--- src/rtl/mem_arbiter.sv ---
// Two-requester round-robin arbiter in front of a single memory port.
// Each access walks IDLE -> ISSUE -> WAIT -> DONE and is aborted with err after TIMEOUT cycles.
module mem_arbiter #(
    parameter int ADDR_W  = 32,
    parameter int DATA_W  = 8,
    parameter int TIMEOUT = 64
) (
    input  logic              clk,
    input  logic              reset,
    input  logic              m0_req,
    input  logic              m0_wr,
    input  logic [ADDR_W-1:0] m0_addr,
    input  logic [DATA_W-1:0] m0_wdata,
    output logic              m0_ack,
    output logic              m0_err,
    output logic [DATA_W-1:0] m0_rdata,
    input  logic              m1_req,
    input  logic              m1_wr,
    input  logic [ADDR_W-1:0] m1_addr,
    input  logic [DATA_W-1:0] m1_wdata,
    output logic              m1_ack,
    output logic              m1_err,
    output logic [DATA_W-1:0] m1_rdata,
    output logic              mem_req,
    output logic              mem_wr,
    output logic [ADDR_W-1:0] mem_addr,
    output logic [DATA_W-1:0] mem_wdata,
    input  logic              mem_busy,
    input  logic [DATA_W-1:0] mem_rdata,
    output logic              arb_busy
);

    typedef enum logic [1:0] {
        ST_IDLE  = 2'd0,
        ST_ISSUE = 2'd1,
        ST_WAIT  = 2'd2,
        ST_DONE  = 2'd3
    } state_t;

    // Counter value seen during the last permitted ISSUE/WAIT cycle.
    localparam logic [7:0] CNT_LAST = 8'(TIMEOUT - 1);

    state_t            state_r;
    logic              last_r;
    logic              win_r;
    logic [7:0]        cnt_r;
    logic              mem_req_r;
    logic              mem_wr_r;
    logic [ADDR_W-1:0] mem_addr_r;
    logic [DATA_W-1:0] mem_wdata_r;
    logic              m0_ack_r;
    logic              m0_err_r;
    logic [DATA_W-1:0] m0_rdata_r;
    logic              m1_ack_r;
    logic              m1_err_r;
    logic [DATA_W-1:0] m1_rdata_r;
    logic              arb_busy_r;
    logic              grant_s;
    logic              timeout_s;

    // Round-robin pick: on a tie the requester not granted last time wins.
    function automatic logic rr_pick(input logic req0, input logic req1, input logic last);
        logic pick;
        if (req0 && req1) begin
            pick = ~last;
        end else if (req1) begin
            pick = 1'b1;
        end else begin
            pick = 1'b0;
        end
        return pick;
    endfunction

    // Winner selection and timeout detection.
    always_comb begin
        grant_s   = rr_pick(m0_req, m1_req, last_r);
        timeout_s = 1'b0;
        if (cnt_r == CNT_LAST) begin
            timeout_s = 1'b1;
        end else begin
            timeout_s = 1'b0;
        end
    end

    // Access sequencer with registered command, handshake and read-data outputs.
    always_ff @(posedge clk or negedge reset) begin
        if (!reset) begin
            state_r     <= ST_IDLE;
            last_r      <= 1'b1;
            win_r       <= 1'b0;
            cnt_r       <= 8'd0;
            mem_req_r   <= 1'b0;
            mem_wr_r    <= 1'b0;
            mem_addr_r  <= {ADDR_W{1'b0}};
            mem_wdata_r <= {DATA_W{1'b0}};
            m0_ack_r    <= 1'b0;
            m0_err_r    <= 1'b0;
            m0_rdata_r  <= {DATA_W{1'b0}};
            m1_ack_r    <= 1'b0;
            m1_err_r    <= 1'b0;
            m1_rdata_r  <= {DATA_W{1'b0}};
            arb_busy_r  <= 1'b0;
        end else begin
            case (state_r)
                ST_IDLE: begin
                    m0_ack_r <= 1'b0;
                    m0_err_r <= 1'b0;
                    m1_ack_r <= 1'b0;
                    m1_err_r <= 1'b0;
                    if (m0_req || m1_req) begin
                        win_r       <= grant_s;
                        mem_wr_r    <= grant_s ? m1_wr    : m0_wr;
                        mem_addr_r  <= grant_s ? m1_addr  : m0_addr;
                        mem_wdata_r <= grant_s ? m1_wdata : m0_wdata;
                        mem_req_r   <= 1'b1;
                        cnt_r       <= 8'd0;
                        arb_busy_r  <= 1'b1;
                        state_r     <= ST_ISSUE;
                    end
                end
                ST_ISSUE, ST_WAIT: begin
                    cnt_r <= cnt_r + 8'd1;
                    if (timeout_s) begin
                        // Abort: complete with err and zeroed read data.
                        mem_req_r <= 1'b0;
                        state_r   <= ST_DONE;
                        if (win_r) begin
                            m1_ack_r   <= 1'b1;
                            m1_err_r   <= 1'b1;
                            m1_rdata_r <= {DATA_W{1'b0}};
                        end else begin
                            m0_ack_r   <= 1'b1;
                            m0_err_r   <= 1'b1;
                            m0_rdata_r <= {DATA_W{1'b0}};
                        end
                    end else if (!mem_busy) begin
                        if (state_r == ST_ISSUE) begin
                            mem_req_r <= 1'b0;
                            state_r   <= ST_WAIT;
                        end else begin
                            state_r <= ST_DONE;
                            if (win_r) begin
                                m1_ack_r <= 1'b1;
                                if (!mem_wr_r) begin
                                    m1_rdata_r <= mem_rdata;
                                end
                            end else begin
                                m0_ack_r <= 1'b1;
                                if (!mem_wr_r) begin
                                    m0_rdata_r <= mem_rdata;
                                end
                            end
                        end
                    end
                end
                ST_DONE: begin
                    m0_ack_r   <= 1'b0;
                    m0_err_r   <= 1'b0;
                    m1_ack_r   <= 1'b0;
                    m1_err_r   <= 1'b0;
                    last_r     <= win_r;
                    arb_busy_r <= 1'b0;
                    state_r    <= ST_IDLE;
                end
                default: begin
                    mem_req_r  <= 1'b0;
                    m0_ack_r   <= 1'b0;
                    m0_err_r   <= 1'b0;
                    m1_ack_r   <= 1'b0;
                    m1_err_r   <= 1'b0;
                    arb_busy_r <= 1'b0;
                    state_r    <= ST_IDLE;
                end
            endcase
        end
    end

    assign mem_req   = mem_req_r;
    assign mem_wr    = mem_wr_r;
    assign mem_addr  = mem_addr_r;
    assign mem_wdata = mem_wdata_r;
    assign m0_ack    = m0_ack_r;
    assign m0_err    = m0_err_r;
    assign m0_rdata  = m0_rdata_r;
    assign m1_ack    = m1_ack_r;
    assign m1_err    = m1_err_r;
    assign m1_rdata  = m1_rdata_r;
    assign arb_busy  = arb_busy_r;

endmodule

--- config.mk ---
export PLATFORM = ihp-sg13g2
export DESIGN_NAME = mem_arbiter
export DESIGN_NICKNAME = d
export VERILOG_FILES = /design/src/rtl/mem_arbiter.sv
export SDC_FILE = /design/constraint.sdc
export NUM_CORES = 1
export LEC_CHECK = 0
export BUFFER_PORTS_ARGS = -buffer_cell sg13g2_buf_2
export CAP_MARGIN = 10
export CORE_MARGIN = 25
export CORE_UTILIZATION = 50
export DETAILED_ROUTE_END_ITERATION = 8
export PLACE_DENSITY = 0.82
export SLEW_MARGIN = 15
export SYNTH_ARGS = -nofsm -noshare
export SYNTH_HDL_FRONTEND = slang
export SYNTH_SLANG_ARGS = --single-unit
export TNS_END_PERCENT = 1
--- constraint.sdc ---
create_clock -name clk -period 1.3 [get_ports clk]
set_clock_uncertainty 0.2 [all_clocks]
set_input_delay 0.26 -clock clk [delete_from_list [all_inputs] [get_ports clk]]
set_output_delay 0.26 -clock clk [all_outputs]
set_load 0.05 [all_outputs]
==> impl_metrics.csv, run 1 <==
group,metric,value,unit
run_status,status,"finished with violations",
run_status,violations,"fanout limit",
run,maxCapViolCount,0,
hold_path,hp-start,"m1_addr[7]",
timing,hold_ws,0.00732,ns
synthesis,ys_seq_area_share,55.5,%
detailed_routing,wl_metal2,9.51,mm
timing,fin_ws,0.0620,ns
die,chipWidth,165,um
finish,multi_input_area,2620,um^2
critical_path,timing.rr.end,"mem_addr[6]",
synthesis,synthFlopType,"dfrbpq_1",
synthesis,synthesis.area,6620,um^2
critical_path,cp.required,1.32,ns
clock_tree,clkLatencyLatePin,0.33,ns
detailed_routing,drtIter0Drc,135,
finish,drive_gt1_share,35.5,%
detailed_routing,vias_per_cell,5.54,
power_and_ir_drop,swShare,32.7,%
clock_tree,htree_levels,4,
timing,fmax,808,MHz
clock_tree,clkSinkCount,75,
detailed_routing,wl,17.6,mm
power_and_ir_drop,combinationalPowerShare,40.2,%
detailed_routing,wl_metal4,466,um
power_and_ir_drop,p_per_area,1100,nW/um^2
placed_design,place.gp.congestion,0.602,
die,core_area,13000,um^2
power_and_ir_drop,p_int,7.25,mW
power_and_ir_drop,seq_power_share,45.6,%
critical_path,rrSetupSlack,0.06,ns
synthesis,synth.avg_cell_area,21.7,um^2
detailed_routing,drc_errors,0,
hold_path,hold_path.class,"input port to register",
critical_path,endpoint_kind,"register",
die,die_area,27200,um^2
finish,antenna_cells,0,
finish,fill_cells,501,
synthesis,yosys-top-cells-count,"mux2_1, dfrbpq_1, inv_1",
timing,drv_slew,0,
timing,finalHoldViolCount,0,
power_and_ir_drop,switchingPower,3.53,mW
clock_tree,clockRootBuffer,"buf_4",
hold_path,holdPathStages,3,
timing,setup_viol_count_final,0,
detailed_routing,dr.pass1.iters,6,
finish,finish.net_count,675,
finish,syn2layout_area_growth,48.1,%
global_route,grt_max_degree,17,
clock_tree,cts_tree,"built",
power_and_ir_drop,leakagePower,292,nW
synthesis,synth_fp_nets,400,
placed_design,place_ws,-0.0681,ns
clock_tree,clock_path_buffers,2,
critical_path,path_class,"register to register",
detailed_routing,vias,3230,
global_route,grt.overflow.total,0,
global_route,grt_pass1_vias,3404,
placed_design,portBuffers,157,
critical_path,r2r-start,"last_r",
synthesis,yosys-top-cells-area,"dfrbpq_1, mux2_1, o21ai_1",
detailed_routing,wl_metal3,7.64,mm
timing,rsz0062_at_grt,"false",
die,io_pins,158,
die,num_tap_cells,0,
critical_path,start_kind,"register",
synthesis,synthMostInstantiatedCell,"mux2_1",
critical_path,reg2regPathDepth,5,
detailed_routing,avgRoutedWirePerCell,30.3,um
synthesis,synth-seq-cells,75,
synthesis,syn_inst,305,
global_route,antenna_found_initial,0,
placed_design,dp_hpwl,13.1,mm
synthesis,ys_warn_count,1,
global_route,grtUsageTotal,8.52,%
die,start_util,51.1,%
critical_path,worstPathMaxFanout,6,
clock_tree,cts_buffers,17,
global_route,grt_pass1_wl,25.0,mm
critical_path,arrival,1.25,ns
timing,drv_fanout,1,
clock_tree,clk_pin_slew_worst_paths,0.03,ns
synthesis,ys_types,30,
timing,final.setup.tns,0,ns
die,rows,30,
finish,seq_area,3680,um^2
timing,worstMarginPinSlew,0.213,ns
synthesis,synth_top_area_cell,"dfrbpq_1",
detailed_routing,antenna_left,0,
timing,min_period,1.24,ns
finish,fin_util,75.7,%
die,die_y,165,um
power_and_ir_drop,power.share.clock,14.2,%
timing,min_period_over_period,95.2,%
power_and_ir_drop,irDropWorstVdd,9900,uV
synthesis,synth_top_cell_area_share,55.5,%
timing,slew_headroom,91.5,%
hold_path,whs_endpoint,"mem_addr[7]",
## flip-flops by register name, summed over array words and instances, names as in the netlist, 2 cells and up
register,cells
m0_rdata,8
state_r,2
mem_wdata,8
mem_addr,32
m1_rdata,8
cnt_r,8
## final cells by class
class	instances	share of cell area, %
Timing Repair Buffer	274	30.3
Clock inverter	5	0.278
Clock buffer	17	4.00
Multi-Input combinational cell	190	26.7
Inverter	22	1.22
Sequential cell	75	37.5
## layer usage
| layer | up-vias | part of all wire [%] | GRT usage [%] |
|---|---|---|---|
| Metal1 | 1679 | - | - |
| Metal2 | 1456 | 54 | 21.4 |
| Metal3 | 89 | 43 | 13.4 |
| Metal4 | 6 | 2.6 | 0.237 |
| Metal5 | - | 0.11 | 0 |
## critical path, cell delays in order (launching register included)
cell,delay [ns]
dfrbpq_1,0.18
o21ai_1,0.14
buf_4,0.17
buf_4,0.13
mux2_1,0.18
mux2_1,0.12
## power groups by stage
stage / sequential (mW) / combinational [mW] / clock, mW
after floorplan: 6.28 / 1.47 / 0
after global placement: 4.91 / 4.14 / 0
after detailed placement: 4.93 / 4.23 / 0
after CTS: 4.91 / 4.31 / 1.56
after global routing: 5.00 / 4.57 / 1.65
final: 4.91 / 4.34 / 1.53
## stage by stage
stage	power (mW)	instance area, um^2	std cells
finish	10.8	9810	583
global placement	9.05	8420	502
floorplan	7.75	6620	305
detailed placement	9.15	8420	502
global route	11.2	9810	583
CTS	10.8	9550	568
## kinds of logic (layout without fill, tap and decap cells)
kind of cell    after synthesis  after routing  synth area share, %
xor+xnor                      7              7                 1.54
flops                        75             75                 55.5
mux                          84             84                 23.0
compound gates               34             34                 5.45
simple gates                 65             65                 9.51
buf+inv                      40            318                 4.96
## cells in the final DEF (no fill, tap or decap)
cell type,netlist,final
or4_1,1,1
dfrbpq_2,0,1
nand2b_1,5,5
nand2b_2,1,1
or2_1,1,1
nor2b_1,4,4
a21o_2,0,1
o21ai_1,16,16
nand2_1,2,2
inv_1,22,27
buf_1,5,37
buf_8,3,23
nor4_2,3,3
and2_1,1,1
nor2_1,16,15
a21o_1,9,8
nand3_1,11,11
dfrbpq_1,75,74
or3_1,1,1
nand4_1,1,1
nor4_1,4,4
nand2_2,2,2
xnor2_1,7,7
dlygate4sd3_1,0,58
buf_2,8,167
a221oi_1,2,2
a22oi_1,2,2
a21oi_2,1,1
a21oi_1,4,4
nor3_2,1,1
mux2_1,84,84
nor2_2,0,1
nor3_1,11,11
buf_4,2,6
## what timing repair did
action / 4_1_cts / 5_1_grt
endpoints found under the hold margin: 37 / 8
gates resized for setup: 0 / 4
setup endpoints to repair: 0 / 17
setup buffers: 0 / 1
hold buffers: 44 / 14
## worst max-delay path by stage
stage,to,from,cells past startpoint
finish,mem_addr[6],last_r,5
global route,cnt_r[5],cnt_r[0],6
CTS,m1_rdata[1],mem_busy,7
detailed placement,mem_addr[0],m0_req,7
global placement,mem_addr[16],m0_req,7
floorplan,mem_wr,m0_req,6
No activity file was read; power rests on OpenSTA's default activity.
==> run 2: changes to the inputs <==
--- a/config.mk
+++ b/config.mk
@@ -11,6 +11,7 @@
 export CORE_UTILIZATION = 50
 export DETAILED_ROUTE_END_ITERATION = 8
 export PLACE_DENSITY = 0.82
+export SETUP_SLACK_MARGIN = 0.1
 export SLEW_MARGIN = 15
 export SYNTH_ARGS = -nofsm -noshare
 export SYNTH_HDL_FRONTEND = slang
==> run 2 against run 1 <==
  * The flow still finishes with violations (fanout limit)
  * Non-clock buffer count up 4
  * Cell count is 0.69% higher
  * Routed wire length rose by 2.7%
  * Die area did not move
  * First-iteration DRC count shrank 20%
  * Power is 0.70% higher
  * Sequential power about the same
  * Worst setup slack better by 0.0059 ns
  * Core utilization up 0.67 points
  * Critical path depth stayed put
  * Register-to-register slack about the same
  * Via count grew 1.1%
  * Critical path type unchanged
  * Highest routed layer is now Metal4
==> impl_metrics.csv, run 2 (synthesized netlist as in run 1, its figures left out) <==
group,metric,value,unit
global_route,use_metal4,0.237,%
finish,drive_gt1_share,37.0,%
timing,min_period_over_period,94.8,%
clock_tree,cts_buffers,17,
hold_path,hp-start,"m0_addr[21]",
timing,fin_ws,0.0680,ns
detailed_routing,antenna_left,0,
run_status,violations,"fanout limit",
power_and_ir_drop,combinationalPowerShare,40.6,%
detailed_routing,vias,3265,
critical_path,worstPathMaxFanout,6,
clock_tree,cts_tree,"built",
run,maxCapViolCount,0,
finish,finish.net_count,679,
clock_tree,htree_levels,4,
detailed_routing,wl_metal3,7.74,mm
clock_tree,clock_path_buffers,2,
finish,mostFrequentLayoutCell,"buf_2",
finish,fin_util,76.4,%
timing,rsz0062_at_grt,"true",
timing,slew_headroom,91.6,%
global_route,metal3_usage,13.4,%
die,chipWidth,165,um
global_route,grtUsageTotal,8.55,%
clock_tree,clkLatencyLatePin,0.33,ns
clock_tree,clkSinkCount,75,
global_route,metal2_usage,21.5,%
hold_path,hold_path.class,"input port to register",
placed_design,portBuffers,157,
placed_design,dp_hpwl,13.1,mm
placed_design,place_inst,502,
finish,stdcell_count,587,
detailed_routing,drtIter0Drc,108,
timing,setup_viol_count_final,0,
global_route,grt_pass1_wl,25.0,mm
timing,fmax,812,MHz
die,start_util,51.1,%
power_and_ir_drop,switchingPower,3.55,mW
finish,largest_reg_flops,32,
clock_tree,clockRootBuffer,"buf_4",
critical_path,start_kind,"register",
finish,fin_area,9890,um^2
die,rows,30,
detailed_routing,dr.pass1.iters,4,
run_status,status,"finished with violations",
detailed_routing,wl_metal2,9.87,mm
power_and_ir_drop,seq_power_share,45.4,%
critical_path,crit_start,"last_r",
power_and_ir_drop,swShare,32.7,%
timing,worstMarginPinSlew,0.212,ns
detailed_routing,wl_metal4,498,um
die,core_area,13000,um^2
detailed_routing,wl,18.1,mm
timing,final.setup.tns,0,ns
critical_path,path_class,"register to register",
die,io_pins,158,
finish,antenna_cells,0,
die,die_area,27200,um^2
critical_path,r2r-start,"last_r",
timing,finalHoldViolCount,0,
power_and_ir_drop,leakagePower,287,nW
power_and_ir_drop,irDropWorstVdd,10200,uV
timing,min_period,1.23,ns
placed_design,place_ws,-0.0681,ns
power_and_ir_drop,p_per_area,1100,nW/um^2
timing,drv_slew,0,
power_and_ir_drop,p_int,7.30,mW
placed_design,placed_cell_area,8420,um^2
global_route,antenna_found_initial,0,
global_route,grt_max_degree,17,
detailed_routing,vias_per_cell,5.56,
die,die_y,165,um
timing,drv_fanout,1,
critical_path,arrival,1.25,ns
clock_tree,clk_pin_slew_worst_paths,0.03,ns
global_route,grt.overflow.total,0,
global_route,grt_pass1_vias,3404,
critical_path,cp.required,1.31,ns
critical_path,endpoint_kind,"register",
finish,final_cell_mix,"buf_2, mux2_1, dfrbpq_1, dlygate4sd3_1, buf_1",
detailed_routing,avgRoutedWirePerCell,30.9,um
detailed_routing,drc_errors,0,
finish,syn2layout_area_growth,49.5,%
placed_design,place.gp.congestion,0.602,
die,num_tap_cells,0,
global_route,grt-busiest-layer,"Metal2",
power_and_ir_drop,power.share.clock,14.0,%
## run 2: cell types whose count changed in the layout (fill, tap and decap cells not counted), sizes merged
cell and delta:
buf +3, dlygate4sd3 +1
## run 2: metal layers
metal / vias to the layer above / part of all wire [%]
Metal1: 1686 / -
Metal2: 1487 / 55
Metal3: 92 / 43
Metal4: 0 / 2.7
Metal5: - / 0
## run 2: cell type report
| class | instances | area [um^2] |
|---|---|---|
| Fill cell | 505 | 3060 |
| Multi-Input combinational cell | 190 | 2630 |
| Sequential cell | 75 | 3680 |
| Clock inverter | 5 | 27.2 |
| Clock buffer | 17 | 392 |
| Timing Repair Buffer | 278 | 3040 |
| Inverter | 22 | 120 |
## run 2: worst paths after layout
path	end	slack, ns	depth (start not counted)
min in group asynchronous	cnt_r[5]	0.06	2
max in group asynchronous	mem_addr[9]	0.60	3
max	mem_addr[6]	0.07	5
min reg2reg	m1_err	0.09	2
min	mem_addr[21]	0.02	3
max reg2reg	mem_addr[6]	0.07	5
## run 2: what timing repair did
item | in CTS | in global routing
hold endpoints to repair | 37 | 9
setup buffers | 1 | 3
resized for setup | 1 | 15
hold buffers | 44 | 15
setup endpoints to repair | 53 | 83
pin swaps | 1 | 11
## run 2: critical path, cell delays in order, from the launching register on
cell,delay (ns)
dfrbpq_1,0.18
o21ai_1,0.14
buf_4,0.17
buf_4,0.13
mux2_1,0.18
mux2_1,0.12
## run 2: power by group through the flow
stage / Clock, mW / Sequential, mW / Combinational [mW]
final: 1.52 / 4.92 / 4.41
after global routing: 1.65 / 5.01 / 4.64
after CTS: 1.56 / 4.91 / 4.31
after detailed placement: 0 / 4.93 / 4.23
after global placement: 0 / 4.91 / 4.14
after floorplan: 0 / 6.28 / 1.47
## run 2: per-stage QoR
| step | power, mW | hold WS [ns] |
|---|---|---|
| global placement | 9.05 | 0.0759 |
| CTS | 10.8 | 0.000107 |
| floorplan | 7.75 | 0.0829 |
| finish | 10.9 | 0.0153 |
| detailed placement | 9.15 | 0.0840 |
| global route | 11.3 | -0.00171 |
==> run 3: changes to the inputs <==
--- a/config.mk
+++ b/config.mk
@@ -7,6 +7,7 @@
 export LEC_CHECK = 0
 export BUFFER_PORTS_ARGS = -buffer_cell sg13g2_buf_2
 export CAP_MARGIN = 10
+export CORE_ASPECT_RATIO = 0.8
 export CORE_MARGIN = 25
 export CORE_UTILIZATION = 50
 export DETAILED_ROUTE_END_ITERATION = 8
==> run 3 against run 2 <==
  * The flow finishes with violations (fanout limit, setup timing)
  * Non-clock buffer count up 9
  * Die area up 0.26%
  * Largest power group unchanged
  * Power up 3.9%
  * First-iteration DRC count grew to 3.6 times the previous value
==> impl_metrics.csv, run 3 (synthesized netlist as in run 1, its figures left out) <==
group,metric,value,unit
timing,min_period_over_period,102,%
timing,slew_headroom,89.7,%
critical_path,start_kind,"register",
run_status,violations,"fanout limit, setup timing",
finish,syn2layout_area_growth,55.0,%
placed_design,dp_hpwl,13.5,mm
detailed_routing,drc_errors,0,
timing,rsz0062_at_grt,"true",
die,chipWidth,179,um
finish,antenna_cells,0,
timing,min_period,1.33,ns
critical_path,arrival,1.34,ns
global_route,grt.overflow.total,0,
finish,mostFrequentLayoutCell,"buf_2",
die,start_util,52.5,%
run_status,status,"finished with violations",
power_and_ir_drop,irDropWorstVdd,15600,uV
finish,largest_reg_flops,32,
critical_path,crit_path_max_incr_delay,0.21,ns
power_and_ir_drop,leakagePower,270,nW
critical_path,cp.required,1.31,ns
timing,worstMarginPinSlew,0.259,ns
power_and_ir_drop,p_per_area,1100,nW/um^2
clock_tree,clk_pin_slew_worst_paths,0.03,ns
timing,fin_ws,-0.0298,ns
detailed_routing,highest_layer,"Metal5",
global_route,grt_max_degree,17,
clock_tree,clkSinkCount,75,
detailed_routing,vias_per_cell,6.34,
placed_design,place.gp.congestion,0.590,
global_route,grt_pass1_wl,28.3,mm
die,die_y,153,um
critical_path,slowest_stage,"o21ai_1",
timing,drv_fanout,1,
critical_path,worstPathMaxFanout,5,
global_route,grtUsageTotal,9.66,%
global_route,grt_pass1_vias,3580,
global_route,antenna_found_initial,0,
hold_path,hold_path.class,"input port to register",
die,num_tap_cells,0,
clock_tree,cts_buffers,17,
clock_tree,clkLatencyLatePin,0.33,ns
finish,drive_gt1_share,38.8,%
clock_tree,clockRootBuffer,"buf_4",
detailed_routing,dr.pass1.iters,4,
detailed_routing,wl_metal4,1.78,mm
die,die_area,27300,um^2
clock_tree,clock_path_buffers,2,
detailed_routing,avgRoutedWirePerCell,36.1,um
power_and_ir_drop,power,11.3,mW
detailed_routing,wl_metal3,7.67,mm
detailed_routing,antenna_left,0,
timing,fmax,752,MHz
clock_tree,htree_levels,4,
critical_path,critPathBufInv,2,
timing,setup_viol_count_final,10,
critical_path,cpLargestDelayFamily,"buffers and inverters",
finish,fin_util,81.5,%
timing,finalHoldViolCount,0,
die,io_pins,158,
finish,final_cell_mix,"buf_2, mux2_1, dlygate4sd3_1, dfrbpq_1, buf_8",
detailed_routing,vias,3776,
critical_path,crit_chain,"o21ai_1 > buf_4 > buf_2 > mux2_1 > mux2_1",
clock_tree,cts_tree,"built",
run,maxCapViolCount,0,
finish,finish.net_count,688,
timing,hold_ws,0.0161,ns
timing,drv_slew,0,
critical_path,endpoint_kind,"register",
critical_path,crit_path_frequent_cell,"mux2_1",
critical_path,path_class,"register to register",
die,core_area,12600,um^2
detailed_routing,wl_metal2,12.0,mm
die,rows,26,
detailed_routing,wl,21.5,mm
placed_design,portBuffers,157,
detailed_routing,drtIter0Drc,386,
==> run 3: worst paths after layout <==
path	startpoint	endpoint	slack [ns]	depth (start not counted)
min in group asynchronous	reset	mem_addr[26]	0.09	2
max in group asynchronous	reset	mem_addr[15]	0.21	4
min reg2reg	m1_err	m1_err	0.09	2
max reg2reg	last_r	mem_wdata[1]	-0.03	5
min	m1_addr[14]	mem_addr[14]	0.02	3
max	last_r	mem_wdata[1]	-0.03	5
==> run 3: layout make-up <==
class	instances	area (um^2)
sequential	75	3690
clock buffer	17	392
multi-input combinational	190	2630
clock inverter	5	27.2
timing repair buffer	287	3400
inverter	22	120
fill	368	2340
==> run 3: timing repair <==
| item | in CTS | in global routing |
|---|---|---|
| cloned | 0 | 0 |
| setup buffers | 1 | 1 |
| hold buffers | 57 | 11 |
| resized for setup | 1 | 52 |
| pin swaps | 1 | 26 |
| endpoints found under the setup margin | 42 | 85 |
| endpoints found under the hold margin | 47 | 7 |
==> run 3: through the flow <==
stage	cell area, um^2	setup slack, ns	TNS (ns)	std cells
final	10300	-0.0298	-0.0939	596
after global routing	10300	-0.0695	-1.36	596
after CTS	9830	0.0582	0	584
after detailed placement	8460	-0.131	-3.03	504
after global placement	8450	-0.0454	-1.28	502
after floorplan	6620	0.0832	0	305
==> run 3: layer usage <==
metal | GRT usage [%] | vias to the layer above
Metal5 | 0 | -
Metal4 | 0.538 | 2
Metal1 | - | 1706
Metal3 | 12.7 | 217
Metal2 | 27.0 | 1851
==> run 3: worst reg2reg max path: cells and delay by family, from the launching register on <==
| kind | cells | stage delay [ns] |
|---|---|---|
| buffers and inverters | 2 | 0.31 |
| muxes | 2 | 0.30 |
| AOI/OAI and AO/OA | 1 | 0.21 |
| DFF | 1 | 0.19 |
==> run 3: report_power, final <==
part | internal [mW] | switching, mW
clock network | 0.938 | 0.611
logic | 2.04 | 2.72
registers | 4.53 | 0.438
total | 7.51 | 3.77
